[src/rtl/div_pkg.sv]
// Shared types and constants for the divider job controller.
package div_pkg;

    localparam int DIV_WIDTH = 8;

    // Quotient reported for a zero divisor; replicate bit 0 for other widths.
    localparam logic [DIV_WIDTH-1:0] DBZ_QUO = '1;

    typedef enum logic [1:0] {
        IDLE,
        START,
        WAIT,
        HOLD
    } state_t;

endpackage

[src/rtl/div_wait_timer.sv]
// Cycle counter for the divider wait phase; flags the last permitted cycle.
module div_wait_timer #(
    parameter int TIMEOUT = 64
) (
    input  logic clk,
    input  logic rst,
    input  logic clear,
    input  logic enable,
    output logic limit_hit
);

    localparam int TW = (TIMEOUT > 2) ? $clog2(TIMEOUT) : 1;

    logic [TW-1:0] count;

    always_ff @(posedge clk) begin
        if (rst || clear) begin
            count <= '0;
        end else if (enable) begin
            count <= count + 1'b1;
        end
    end

    assign limit_hit = (count == TW'(TIMEOUT - 1));

endmodule

[src/rtl/div_job_ctrl.sv]
// Sequences operand pairs into an external sequential divider and holds each
// result (or a locally generated divide-by-zero / timeout result) for handoff.
module div_job_ctrl
    import div_pkg::*;
#(
    parameter int WIDTH   = DIV_WIDTH,
    parameter int TIMEOUT = 64
) (
    input  logic             clk,
    input  logic             rst,
    input  logic             in_valid,
    output logic             in_ready,
    input  logic [WIDTH-1:0] in_a,
    input  logic [WIDTH-1:0] in_b,
    output logic [WIDTH-1:0] div_a,
    output logic [WIDTH-1:0] div_b,
    output logic             div_rst,
    input  logic [WIDTH-1:0] div_quo,
    input  logic [WIDTH-1:0] div_rem,
    input  logic             div_done,
    output logic             out_valid,
    input  logic             out_ready,
    output logic [WIDTH-1:0] out_quo,
    output logic [WIDTH-1:0] out_rem,
    output logic             out_dbz,
    output logic             out_timeout
);

    state_t state, state_next;
    logic   accept;
    logic   in_zero;
    logic   limit_hit;

    assign in_ready  = (state == IDLE) && !rst;
    assign accept    = in_valid && in_ready;
    assign in_zero   = (in_b == '0);
    assign out_valid = (state == HOLD);

    div_wait_timer #(
        .TIMEOUT(TIMEOUT)
    ) u_timer (
        .clk      (clk),
        .rst      (rst),
        .clear    (state == START),
        .enable   (state == WAIT),
        .limit_hit(limit_hit)
    );

    always_comb begin
        state_next = state;
        case (state)
            IDLE:  if (accept) state_next = in_zero ? HOLD : START;
            START: state_next = WAIT;
            WAIT:  if (div_done || limit_hit) state_next = HOLD;
            HOLD:  if (out_ready) state_next = IDLE;
            default: state_next = IDLE;
        endcase
    end

    // div_rst is registered from the next state so it is low exactly in WAIT.
    always_ff @(posedge clk) begin
        if (rst) begin
            state       <= IDLE;
            div_rst     <= 1'b1;
            div_a       <= '0;
            div_b       <= '0;
            out_quo     <= '0;
            out_rem     <= '0;
            out_dbz     <= 1'b0;
            out_timeout <= 1'b0;
        end else begin
            state   <= state_next;
            div_rst <= (state_next != WAIT);
            if (accept) begin
                div_a       <= in_a;
                div_b       <= in_b;
                out_dbz     <= in_zero;
                out_timeout <= 1'b0;
                if (in_zero) begin
                    out_quo <= {WIDTH{DBZ_QUO[0]}};
                    out_rem <= in_a;
                end
            end
            if (state == WAIT) begin
                if (div_done) begin
                    out_quo <= div_quo;
                    out_rem <= div_rem;
                end else if (limit_hit) begin
                    out_quo     <= '0;
                    out_rem     <= '0;
                    out_timeout <= 1'b1;
                end
            end
        end
    end

endmodule

[config.mk]
export PLATFORM = ihp-sg13g2
export DESIGN_NAME = div_job_ctrl
export DESIGN_NICKNAME = d
export VERILOG_FILES = /design/src/rtl/div_pkg.sv /design/src/rtl/div_wait_timer.sv /design/src/rtl/div_job_ctrl.sv
export SDC_FILE = /design/constraint.sdc
export NUM_CORES = 1
export LEC_CHECK = 0
export BUFFER_PORTS_ARGS = -buffer_cell sg13g2_buf_2
export CORE_UTILIZATION = 51
export CTS_CLUSTER_SIZE = 7
export DETAILED_ROUTE_END_ITERATION = 8
export GPL_TIMING_DRIVEN = 0
export PLACE_DENSITY = 0.88
export SLEW_MARGIN = 10
export SYNTH_ARGS = -nofsm -noshare
export SYNTH_HDL_FRONTEND = slang
export SYNTH_HIERARCHICAL = 1
export SYNTH_SLANG_ARGS = --single-unit
[constraint.sdc]
create_clock -name clk -period 1.3 [get_ports clk]
set_input_delay 0.065 -clock clk [delete_from_list [all_inputs] [get_ports clk]]
set_output_delay 0.065 -clock clk [all_outputs]
set_load 0.05 [all_outputs]
# Word-level counts from Yosys, hierarchy flattened

Index checks and enable logic that the tools add are counted.

Add/subtract/negate cells: 1
Multiply operators: 0
Divide/modulo/power cells: 0
$lt $le $gt $ge: 0
Equal/unequal tests: 5
Shift-type cells: 0
Multiplexer cells: 19
Bitwise operators: 0
Reduce and logical (&&, ||, !) cells: 7

Operators by type and width:

| cell                  | number |
|---|---|
| $mux W8               | 10 |
| $logic_not A8 Y1      | 1 |
| $mux W2               | 4 |
| $pmux W2 S4           | 1 |
| $add A6 B1 Y6 const B | 1 |
| $eq A6 B6 Y1 const B  | 1 |
| $eq A2 B2 Y1 const B  | 2 |
| $mux W1               | 4 |
| $eq A2 B1 Y1 const B  | 1 |
| $logic_and A1 B1 Y1   | 2 |
| $logic_not A2 Y1      | 1 |
| $logic_or A1 B1 Y1    | 2 |
| $ne A2 B2 Y1 const B  | 1 |
| $logic_not A1 Y1      | 1 |

Flip-flop bits (word level): 43
Bits in latches: 0
Bits in writable memories: 0
ROM bits: 0
Bits of input ports: 37
Output and inout port bits: 37
Word-level logic and storage cells: 41
Memories kept: 0

# Longest topological paths before layout

Gate-level depths: netlist (run 1).

Word-level depth: 7
Depth in mapped cells: 6
Gate-level depth less buffers: 6

# Modules after synthesis

The synthesis (run 1) kept the hierarchy.

By module, submodules not included:

| module         | times used | cells an instance | area an instance (µm²) | seq. area each (µm²) |
|---|---|---|---|---|
| div_job_ctrl   | 1          | 202               | 3282.2                 | 1812.6 |
| div_wait_timer | 1          | 31                | 531.6                  | 293.9 |

# Worst setup path before layout (run 1)

No wires, ideal clock.

Path type: register -> register
From: register state[1]
To: register out_rem[6]
Library setup time: 0.122 ns
Arrival: 1.127 ns
Data required time: 1.178 ns
Slack: 0.051 ns
Cell stages (with the launch flop): 7
Path buffers: 2
Period minus slack after synthesis: 1.249 ns
Cell sequence: dfrbpq_1 > nor3_2 > nand4_1 > buf_4 > buf_8 > or3_1 > nand3_1

Word-level cells in the longest chain between the ends: 7
Elaborated cells between the ends (all ways): 8
Classes of those cells: eq/ne: 1; mux: 4; reduce/logical: 3

Ends and longest elaborated chain:

| what                    | line               | text |
|---|---|---|
| from (decl)             | div_job_ctrl.sv:29 | `state_t state, state_next;` |
| from (signal assigned)  | div_job_ctrl.sv:72 | `state <= state_next;` |
| $logic_not A2 Y1 (*)    | div_job_ctrl.sv:34 | `assign in_ready = (state == IDLE) && !rst;` |
| $logic_and A1 B1 Y1 (*) | div_job_ctrl.sv:34 |  |
| named net in_ready      | div_job_ctrl.sv:12 | `output logic in_ready,` |
| $logic_and A1 B1 Y1 (*) | div_job_ctrl.sv:35 | `assign accept = in_valid && in_ready;` |
| $mux W8 (*)             | div_job_ctrl.sv:74 | `if (accept) begin` |
| $mux W8                 | div_job_ctrl.sv:88 | `end else if (limit_hit) begin` |
| $mux W8                 | div_job_ctrl.sv:85 | `if (div_done) begin` |
| $mux W8 (*)             | div_job_ctrl.sv:84 | `if (state == WAIT) begin` |
| to (signal assigned)    | div_job_ctrl.sv:81 | `out_rem <= in_a;` |
| to (signal assigned)    | div_job_ctrl.sv:87 | `out_rem <= div_rem;` |
| to (decl)               | div_job_ctrl.sv:24 | `output logic [WIDTH-1:0] out_rem,` |

The timed path passes the listed nets; every way through them passes the cells marked *.
A chain may end at the register's enable or synchronous reset.

# Worst setup path after layout (run 1)

From: register u_timer.count[0]
To: register out_rem[4]

Word-level cells in the longest chain between the ends: 4

Ends and longest elaborated chain:

| what                   | line                 | text |
|---|---|---|
| from (decl)            | div_wait_timer.sv:14 | `logic [TW-1:0] count;` |
| from (signal assigned) | div_wait_timer.sv:20 | `count <= count + 1'b1;` |
| $eq A6 B6 Y1           | div_wait_timer.sv:24 | `assign limit_hit = (count == TW'(TIMEOUT - 1));` |
| named net limit_hit    | div_job_ctrl.sv:32   | `logic limit_hit;` |
| $mux W8                | div_job_ctrl.sv:88   |  |
| $mux W8                | div_job_ctrl.sv:85   |  |
| $mux W8                | div_job_ctrl.sv:84   |  |

The timed path passes the listed nets, and every way through them passes these cells.

==> impl_metrics.tcl, run 1 <==
set metrics [dict create \
    cap_violations 0 \
    crit_type "reg2reg" \
    fin_skew_ps 4.68 \
    grt-ovfl-total 0 \
    fp.dieW_microns 121 \
    grt_start_max_net_pins 9 \
    syn_to_final_growth_pct 32.4 \
    crit_path_end_kind "register" \
    synthMuxAreaShare_pct 0 \
    seq_area_frac_synth_pct 55.2 \
    path_clk_slew_ps 40 \
    synth-compound-area-share_pct 9.85 \
    dp_cells 359 \
    grt_pass1_vias 2070 \
    cts_max_level 3 \
    final_nets 409 \
    worstSetupStartpointType "register" \
    syn_avg_cell_area_sq_um 16.4 \
    min-delay-start "in_b[7]" \
    most-common-layout-cells "buf_2 (79), nand2_1 (53), dfrbpq_1 (43), tiehi (43), nor2_1 (23)" \
    worstReg2RegEnd "out_rem[4]$_SDFF_PP0_" \
    routedLengthmetal2_microns 4600 \
    tightest_slew_ps 202 \
    clock_sinks 43 \
    place_area_sq_um 4860 \
    vias 1970 \
    cts_buffers 9 \
    wl_per_cell_microns 22.0 \
    clk_latency_ps 220 \
    cts_buffer_depth 2 \
    rows 22 \
    die-area_sq_um 14800 \
    worst_hold_path_type "in2reg" \
    reg2reg_depth 7 \
    fp.dieH_microns 121 \
    critPathRequiredTime_ps 1400 \
    run_status "finished clean" \
    viasPerCell 5.25 \
    drive_gt1_share_pct 25.6 \
    start_util_pct 53.4 \
    power_density_nw_per_um2 545 \
    r2r_start "u_timer/count[0]$_SDFFE_PP0P_" \
    cp_max_fo 8 \
    hold_viol 0 \
    dpl.hpwl_microns 6720 \
    period_share_pct 96.9 \
    antenna_found_initial 0 \
    min_path_cells 3 \
    ant_nets 0 \
    cp.arrival_ps 1360 \
    final_common_cell "buf_2" \
    final_area_sq_um 5050 \
    drv_fanout 0 \
    synth_warnings 4 \
    p_leak_nw 155 \
    nWellTaps 0 \
    ios 74 \
    n_antenna_cell 0 \
    wl_metal3_microns 3320 \
    max_freq_mhz 793 \
    metal4_length_microns 324 \
    min_delay_worst_endpoint "div_b[7]$_SDFFE_PP0P_" \
    synth_cells 233 \
    hold_buffers 0 \
    maxSlewHeadroom_pct 91.9 \
    mappedNetlistArea_sq_um 3810 \
    fin_cells 375 \
    drtIter0Drc 98 \
    p_total_mw 2.75 \
    synth_simple_gate_area_share_pct 27.5 \
    ys_seq_elements 43 \
    wl_microns 8260 \
    cts_tree "done" \
    drv_slew 0 \
    grt_first_pass_wirelength_microns 12700 \
    setup_viol 0 \
    synth-xor-area-share_pct 1.52 \
    grt.total_usage_pct 7.88 \
    yosysUniqueCellTypes 27 \
    drtPass1Iterations 4 \
    place_congestion 0.507 \
    period_needed_ps 1260 \
    cts_root_buf "buf_4" \
    io_buffers 73 \
    ir_worst_vdd_mv 5.39 \
    rrSetupSlack_ps 40 \
    drc 0 \
    core_sq_um 7150 \
    synth_comb_area_leader "simple AND/OR/NAND/NOR gates" \
]
flip-flops by register name, summed over array words and instances, names as in the netlist:
name           cells
out_quo            8
u_timer/count      6
out_dbz            1
div_a              8
out_timeout        1
state              2
out_rem            8
div_b              8
div_rst            1
worst max-delay path, cell delays in order, from the launching register on:
cell and delay [ps]:
dfrbpq_1 230, nand4_1 180, nor2_1 170, nor2_2 110
o21ai_1 120, buf_2 150, or3_1 100, nand3_1 80
through the flow:
stage | hold slack, ps | setup slack, ps | setup TNS [ps] | utilization [%]
finish | 20.1 | 39.7 | 0 | 70.6
floorplan | 171 | 50.7 | 0 | -
detailed placement | 247 | -117 | -741 | 68.0
global route | 1.08 | -32.7 | -42.2 | 70.6
global placement | 243 | -5.01 | -7.23 | 66.8
CTS | 8.03 | 8.14 | 0 | 70.4
area by class of cell:
cell class | instances | area, sq um
buffer | 13 | 145
clock buffer | 9 | 131
clock inverter | 5 | 27.2
fill | 359 | 2100
inverter | 11 | 59.9
multi-input combinational | 163 | 1490
sequential | 43 | 2110
tie | 43 | 312
timing repair buffer | 88 | 778
worst max path at each step:
| stage | slack, ps | start | end | depth (start not counted) |
|---|---|---|---|---|
| 2_1_floorplan | 50 | state[1]$_SDFF_PP0_ | out_rem[6]$_SDFF_PP0_ | 6 |
| 3_3_place_gp | -5 | u_timer/count[0]$_SDFFE_PP0P_ | out_rem[1]$_SDFF_PP0_ | 6 |
| 3_5_place_dp | -120 | u_timer/count[0]$_SDFFE_PP0P_ | out_rem[4]$_SDFF_PP0_ | 6 |
| 4_1_cts | 8 | u_timer/count[0]$_SDFFE_PP0P_ | out_rem[4]$_SDFF_PP0_ | 7 |
| 5_1_grt | -30 | u_timer/count[0]$_SDFFE_PP0P_ | out_rem[4]$_SDFF_PP0_ | 7 |
| 6_report | 40 | u_timer/count[0]$_SDFFE_PP0P_ | out_rem[4]$_SDFF_PP0_ | 7 |
logic make-up (layout without fill, tap and decap cells):
group                     after synthesis  count (layout)
other                                   2              43
AOI/OAI and AO/OA                      36              36
xor gates and xnor gates                4               4
and+or+nand+nor                       123             123
buffers and inverters                  25             126
DFF                                    43              43
repair_timing:
item,CTS,global route
pin swaps,1,3
endpoints found under the setup margin,12,20
setup buffers,1,2
gates cloned,0,0
gates resized for setup,1,4
cell usage after synthesis (all sizes together):
cell    number  area, sq um
nor2        25          181
tiehi        2         14.5
inv         11         59.9
nand2b       3         27.2
a21oi       21          191
nor3         1         16.3
a21o         1         12.7
or3         10          127
xnor2        2         29.0
nand4       11          120
nand2       54          396
nor4         2         21.8
xor2         2         29.0
and2         3         27.2
dfrbpq      43         2110
and3         1         12.7
a221oi       8          116
or2          2         18.1
nand3        9         81.6
o21ai        5         45.4
buf         14          152
nor2b        2         18.1
a22oi        1         10.8
layer usage:
metal,part of all wire (%),vias up,global-route usage [%]
Metal5,0.19,-,0
Metal4,3.9,2,0.517
Metal3,40,46,11.3
Metal2,56,862,21.0
Metal1,-,1060,-
power by group:
part | switching [mW] | internal (mW)
Sequential | 0.0214 | 1.85
Combinational | 0.206 | 0.106
Clock | 0.304 | 0.266
No activity file was read; power rests on OpenSTA's default activity.
==> run 2, diff against run 1 <==
--- a/config.mk
+++ b/config.mk
@@ -6,10 +6,12 @@
 export NUM_CORES = 1
 export LEC_CHECK = 0
 export BUFFER_PORTS_ARGS = -buffer_cell sg13g2_buf_2
+export CAP_MARGIN = 10
 export CORE_UTILIZATION = 51
 export CTS_CLUSTER_SIZE = 7
 export DETAILED_ROUTE_END_ITERATION = 8
 export GPL_TIMING_DRIVEN = 0
+export MAX_ROUTING_LAYER = Metal4
 export PLACE_DENSITY = 0.88
 export SLEW_MARGIN = 10
 export SYNTH_ARGS = -nofsm -noshare
==> run 2 against run 1 <==
  * Non-clock buffer count is the same
  * Power barely moved
  * Die area stayed put
  * Setup slack got worse by 4.3 ps
  * Critical path depth stayed put
  * Maximum frequency down 0.34%
  * Sequential share of layout area is the same
  * Register-to-register slack about the same
  * Worst hold slack worse by 3.0 ps
  * Clock power about the same
  * Sequential power hardly changed
  * Critical path type unchanged
==> impl_metrics.tcl, run 2 (synthesis gave the netlist of run 1 again) <==
set metrics [dict create \
    run_status "finished clean" \
    grt_pass1_vias 2097 \
    dp_cells 359 \
    min_delay_worst_endpoint "div_b[0]$_SDFFE_PP0P_" \
    gr-usage-metal2_pct 20.9 \
    hold_viol 0 \
    maxSlewHeadroom_pct 92.1 \
    worstReg2RegEnd "out_rem[4]$_SDFF_PP0_" \
    wl_per_cell_microns 22.0 \
    cts_root_buf "buf_4" \
    fin_skew_ps 4.28 \
    clock_sinks 43 \
    ir_worst_vdd_mv 5.37 \
    ios 74 \
    intPower_mw 2.22 \
    critPathRequiredTime_ps 1400 \
    crit_path_end_kind "register" \
    dpl.hpwl_microns 6720 \
    ant_nets 0 \
    cts_buffers 9 \
    p_comb_share_pct 11.3 \
    cts_tree "done" \
    grtUsagemetal3_pct 11.3 \
    cts_buffer_depth 2 \
    rows 22 \
    crit_type "reg2reg" \
    p_sw_uw 528 \
    fillerInstances 359 \
    io_buffers 73 \
    final_area_sq_um 5050 \
    grt-ovfl-total 0 \
    start_util_pct 53.4 \
    grt.busiest_layer "Metal2" \
    use_metal4_pct 0.517 \
    drv_slew 0 \
    rrSetupSlack_ps 40 \
    syn_to_final_growth_pct 32.4 \
    setup_viol 0 \
    nWellTaps 0 \
    hold_buffers 0 \
    period_share_pct 97.3 \
    grt.total_usage_pct 10.9 \
    grt_first_pass_wirelength_microns 12700 \
    place_area_sq_um 4860 \
    p_total_mw 2.75 \
    min_path_cells 3 \
    pwr-share-clk_pct 20.6 \
    power_frac_seq_pct 68.0 \
    n_antenna_cell 0 \
    worstSetupStartpointType "register" \
    cp_max_fo 8 \
    fp.dieW_microns 121 \
    p_leak_nw 155 \
    final_common_cell "buf_2" \
    drc 0 \
    cts_max_level 3 \
    clk_latency_ps 220 \
    drv_fanout 0 \
    most-common-layout-cells "buf_2 (79), nand2_1 (53), dfrbpq_1 (43), tiehi (43), nor2_1 (23)" \
    tightest_slew_ps 199 \
    core_sq_um 7150 \
    cap_violations 0 \
    max_freq_mhz 791 \
    power_density_nw_per_um2 545 \
    reg2reg_depth 7 \
    drtIter0Drc 77 \
    fp.dieH_microns 121 \
    period_needed_ps 1260 \
    die-area_sq_um 14800 \
    worst_hold_path_type "in2reg" \
    path_clk_slew_ps 40 \
    utilization_pct 70.6 \
    r2r_start "u_timer/count[0]$_SDFFE_PP0P_" \
    viasPerCell 5.23 \
    antenna_found_initial 0 \
    cp.arrival_ps 1360 \
    vias 1963 \
    min-delay-start "in_b[0]" \
    power.share.switching_pct 19.2 \
    fin_cells 375 \
    drtPass1Iterations 4 \
    wl_microns 8260 \
    grt_start_max_net_pins 9 \
    place_congestion 0.630 \
    drive_gt1_share_pct 25.6 \
    final_nets 409 \
]
-- run 2: cell counts in the layout (fill, tap and decap cells not counted) --
Identical to the previous run, type by type.
-- run 2: layout make-up --
| type | instances | area (sq um) | share of cell area [%] |
|---|---|---|---|
| clock inverters | 5 | 27.2 | 0.539 |
| flip-flops and latches | 43 | 2110 | 41.7 |
| repair buffers | 88 | 778 | 15.4 |
| plain buffers | 13 | 145 | 2.88 |
| inverters | 11 | 59.9 | 1.19 |
| multi-input cells | 163 | 1490 | 29.5 |
| tie cells | 43 | 312 | 6.18 |
| clock buffers | 9 | 131 | 2.59 |
-- run 2: worst max-delay path: stages (launching register included) --
cell      delay [ps]
dfrbpq_1         230
nand4_1          180
nor2_1           170
nor2_2           110
o21ai_1          120
buf_2            150
or3_1            100
nand3_1           80
-- run 2: routing by layer --
| layer | wire, microns | part of all wire, % |
|---|---|---|
| Metal2 | 4610 | 56 |
| Metal4 | 345 | 4.2 |
| Metal5 | 0 | 0 |
| Metal3 | 3310 | 40 |
-- run 2: power groups by stage --
stage,logic (mW),clock network (mW),registers [mW]
2_1_floorplan,0.119,0,1.96
3_3_place_gp,0.291,0,1.89
3_5_place_dp,0.306,0,1.89
4_1_cts,0.308,0.585,1.87
5_1_grt,0.338,0.632,1.87
6_report,0.312,0.567,1.87
-- run 2: per-stage QoR --
step / hold slack, ps / TNS (ps) / worst slack [ps]
2_1_floorplan: 171 / 0 / 50.7
3_3_place_gp: 243 / -7.23 / -5.01
3_5_place_dp: 247 / -741 / -117
4_1_cts: 8.03 / 0 / 8.14
5_1_grt: 1.06 / -42.2 / -32.7
6_report: 17.1 / 0 / 35.4
-- run 2: how the worst max path moves through the flow --
stage	startpoint	to	slack, ps
6_report	u_timer/count[0]$_SDFFE_PP0P_	out_rem[4]$_SDFF_PP0_	40
3_3_place_gp	u_timer/count[0]$_SDFFE_PP0P_	out_rem[1]$_SDFF_PP0_	-5
4_1_cts	u_timer/count[0]$_SDFFE_PP0P_	out_rem[4]$_SDFF_PP0_	8
3_5_place_dp	u_timer/count[0]$_SDFFE_PP0P_	out_rem[4]$_SDFF_PP0_	-120
5_1_grt	u_timer/count[0]$_SDFFE_PP0P_	out_rem[4]$_SDFF_PP0_	-30
2_1_floorplan	state[1]$_SDFF_PP0_	out_rem[6]$_SDFF_PP0_	50
-- run 2: repair_timing --
action,4_1_cts,5_1_grt
gates resized for setup,1,4
pin swaps,1,3
hold endpoints to repair,0,0
endpoints found under the setup margin,12,19
setup buffers,1,2
==> run 3, diff against run 2 <==
--- a/config.mk
+++ b/config.mk
@@ -8,6 +8,7 @@
 export BUFFER_PORTS_ARGS = -buffer_cell sg13g2_buf_2
 export CAP_MARGIN = 10
 export CORE_UTILIZATION = 51
+export CTS_BUF_LIST = sg13g2_buf_16
 export CTS_CLUSTER_SIZE = 7
 export DETAILED_ROUTE_END_ITERATION = 8
 export GPL_TIMING_DRIVEN = 0
==> run 3 against run 2 <==
  * Largest cell class unchanged
  * Combinational power is 1% higher
  * Critical path type unchanged
  * Clock power increased to 2.6 times the previous value
  * Sequential power is essentially flat
  * Wire length increased by 7.4%
  * Maximum frequency up 1.8%
==> impl_metrics.tcl, run 3 (synthesis gave the netlist of run 1 again) <==
set metrics [dict create \
    gr-usage-metal2_pct 23.3 \
    multi_input_area_sq_um 1490 \
    dpl.hpwl_microns 6720 \
    clock_sinks 43 \
    r2r_start "u_timer/count[0]$_SDFFE_PP0P_" \
    hold_buffers 0 \
    grtUsagemetal3_pct 11.4 \
    crit_top_cell "nor2_2" \
    ir_worst_vdd_mv 18.2 \
    antenna_found_initial 0 \
    hold_viol 0 \
    path_clk_slew_ps 20 \
    slowest_delay_ps 220 \
    dpl_worst_slack_ps -117 \
    final_common_cell "buf_2" \
    clk_latency_ps 160 \
    setup_viol 0 \
    cp.arrival_ps 1270 \
    wl_microns 8870 \
    cts_root_buf "buf_16" \
    final_nets 410 \
    crit_path_start "u_timer/count[0]$_SDFFE_PP0P_" \
    critPathRequiredTime_ps 1330 \
    period_needed_ps 1240 \
    vias 2020 \
    tightest_slew_ps 210 \
    nWellTaps 0 \
    drv_slew 0 \
    crit_chain "nand4_1 -> nor2_2 -> nor2_2 -> o21ai_1 -> buf_2 -> or3_1 -> nand3_1" \
    ant_nets 0 \
    n_antenna_cell 0 \
    drive_gt1_share_pct 26.3 \
    setup_slack_ps 58.2 \
    core_sq_um 7150 \
    start_util_pct 53.4 \
    grt_pass1_vias 2106 \
    place_congestion 0.630 \
    grt_start_max_net_pins 9 \
    dp_cells 359 \
    fin_skew_ps 2.23 \
    drtIter0Drc 179 \
    wl_per_cell_microns 23.6 \
    period_share_pct 95.5 \
    worst_hold_path_type "in2reg" \
    finalSetupTns_ps 0 \
    rows 22 \
    cts_tree "done" \
    min-delay-start "div_rem[6]" \
    viasPerCell 5.37 \
    critPathSlowestCell "dfrbpq_1" \
    fp.dieH_microns 121 \
    drv_fanout 0 \
    max_freq_mhz 805 \
    most-common-layout-cells "buf_2 (81), nand2_1 (53), dfrbpq_1 (43), tiehi (43), nor2_1 (22)" \
    worstSetupStartpointType "register" \
    crit_path_end_kind "register" \
    power_density_nw_per_um2 683 \
    grt.total_usage_pct 11.7 \
    cp_max_fo 8 \
    final_area_sq_um 5340 \
    cts_max_level 3 \
    syn_to_final_growth_pct 40.0 \
    fin_cells 376 \
    fp.dieW_microns 121 \
    grt.busiest_layer "Metal2" \
    run_status "finished clean" \
    die-area_sq_um 14800 \
    grt-ovfl-total 0 \
    rrSetupSlack_ps 60 \
    drtPass1Iterations 4 \
    regArea_sq_um 2110 \
    cts_buffer_depth 2 \
    p_total_mw 3.64 \
    cts_buffers 9 \
    io_buffers 73 \
    grt_first_pass_wirelength_microns 13500 \
    place_area_sq_um 4860 \
    use_metal4_pct 0.355 \
    fillerInstances 326 \
    drc 0 \
    ios 74 \
    cap_violations 0 \
    maxSlewHeadroom_pct 91.6 \
    crit_type "reg2reg" \
    p_leak_nw 148 \
]
run 3: cell types whose count changed in the layout (fill, tap and decap cells not counted):
cell    change
buf_2       +2
nor2_2      +1
buf_1       -1
buf_16      +9
nor2_1      -1
buf_4       -9
run 3: path summary, 6_finish.rpt:
kind,end,cells after the start
worst min register to register,div_b[5]$_SDFFE_PP0P_,2
worst max register to register,out_rem[4]$_SDFF_PP0_,7
worst min-delay path,out_rem[6]$_SDFF_PP0_,3
worst max-delay path,out_rem[4]$_SDFF_PP0_,7
run 3: stage by stage:
stage                     hold WS [ps]  utilization, %
final                             85.7            74.7
after floorplan                    171               -
after global placement             243            66.8
after CTS                         71.9            74.3
after detailed placement           247            68.0
after global routing              78.1            74.7
run 3: report_power, final:
part	switching, mW	internal (mW)
clock	0.431	1.02
combinational	0.209	0.107
sequential	0.0220	1.86
run 3: cell type report:
type,instances,share of cell area (%)
clock inverter,5,0.510
buffer,14,2.85
inverter,11,1.12
tie,43,5.84
multi-input combinational,163,27.9
sequential,43,39.4
clock buffer,9,7.65
timing repair buffer,88,14.6
run 3: what timing repair did:
action | CTS | global route
gates cloned | 0 | 0
setup endpoints to repair | 8 | 20
setup buffers | 1 | 2
gates resized for setup | 1 | 7
pin swaps | 1 | 2
run 3: metal layers:
metal	vias up	routed length [microns]
Metal5	-	0
Metal4	0	403
Metal2	883	5090
Metal3	67	3380
Metal1	1070	-
run 3: worst max-delay path, delay by kind of cell (launching register included):
family	cells	cell delay [ps]
and+or+nand+nor	5	620
DFF	1	220
buffers and inverters	1	150
AOI/OAI and AO/OA	1	110
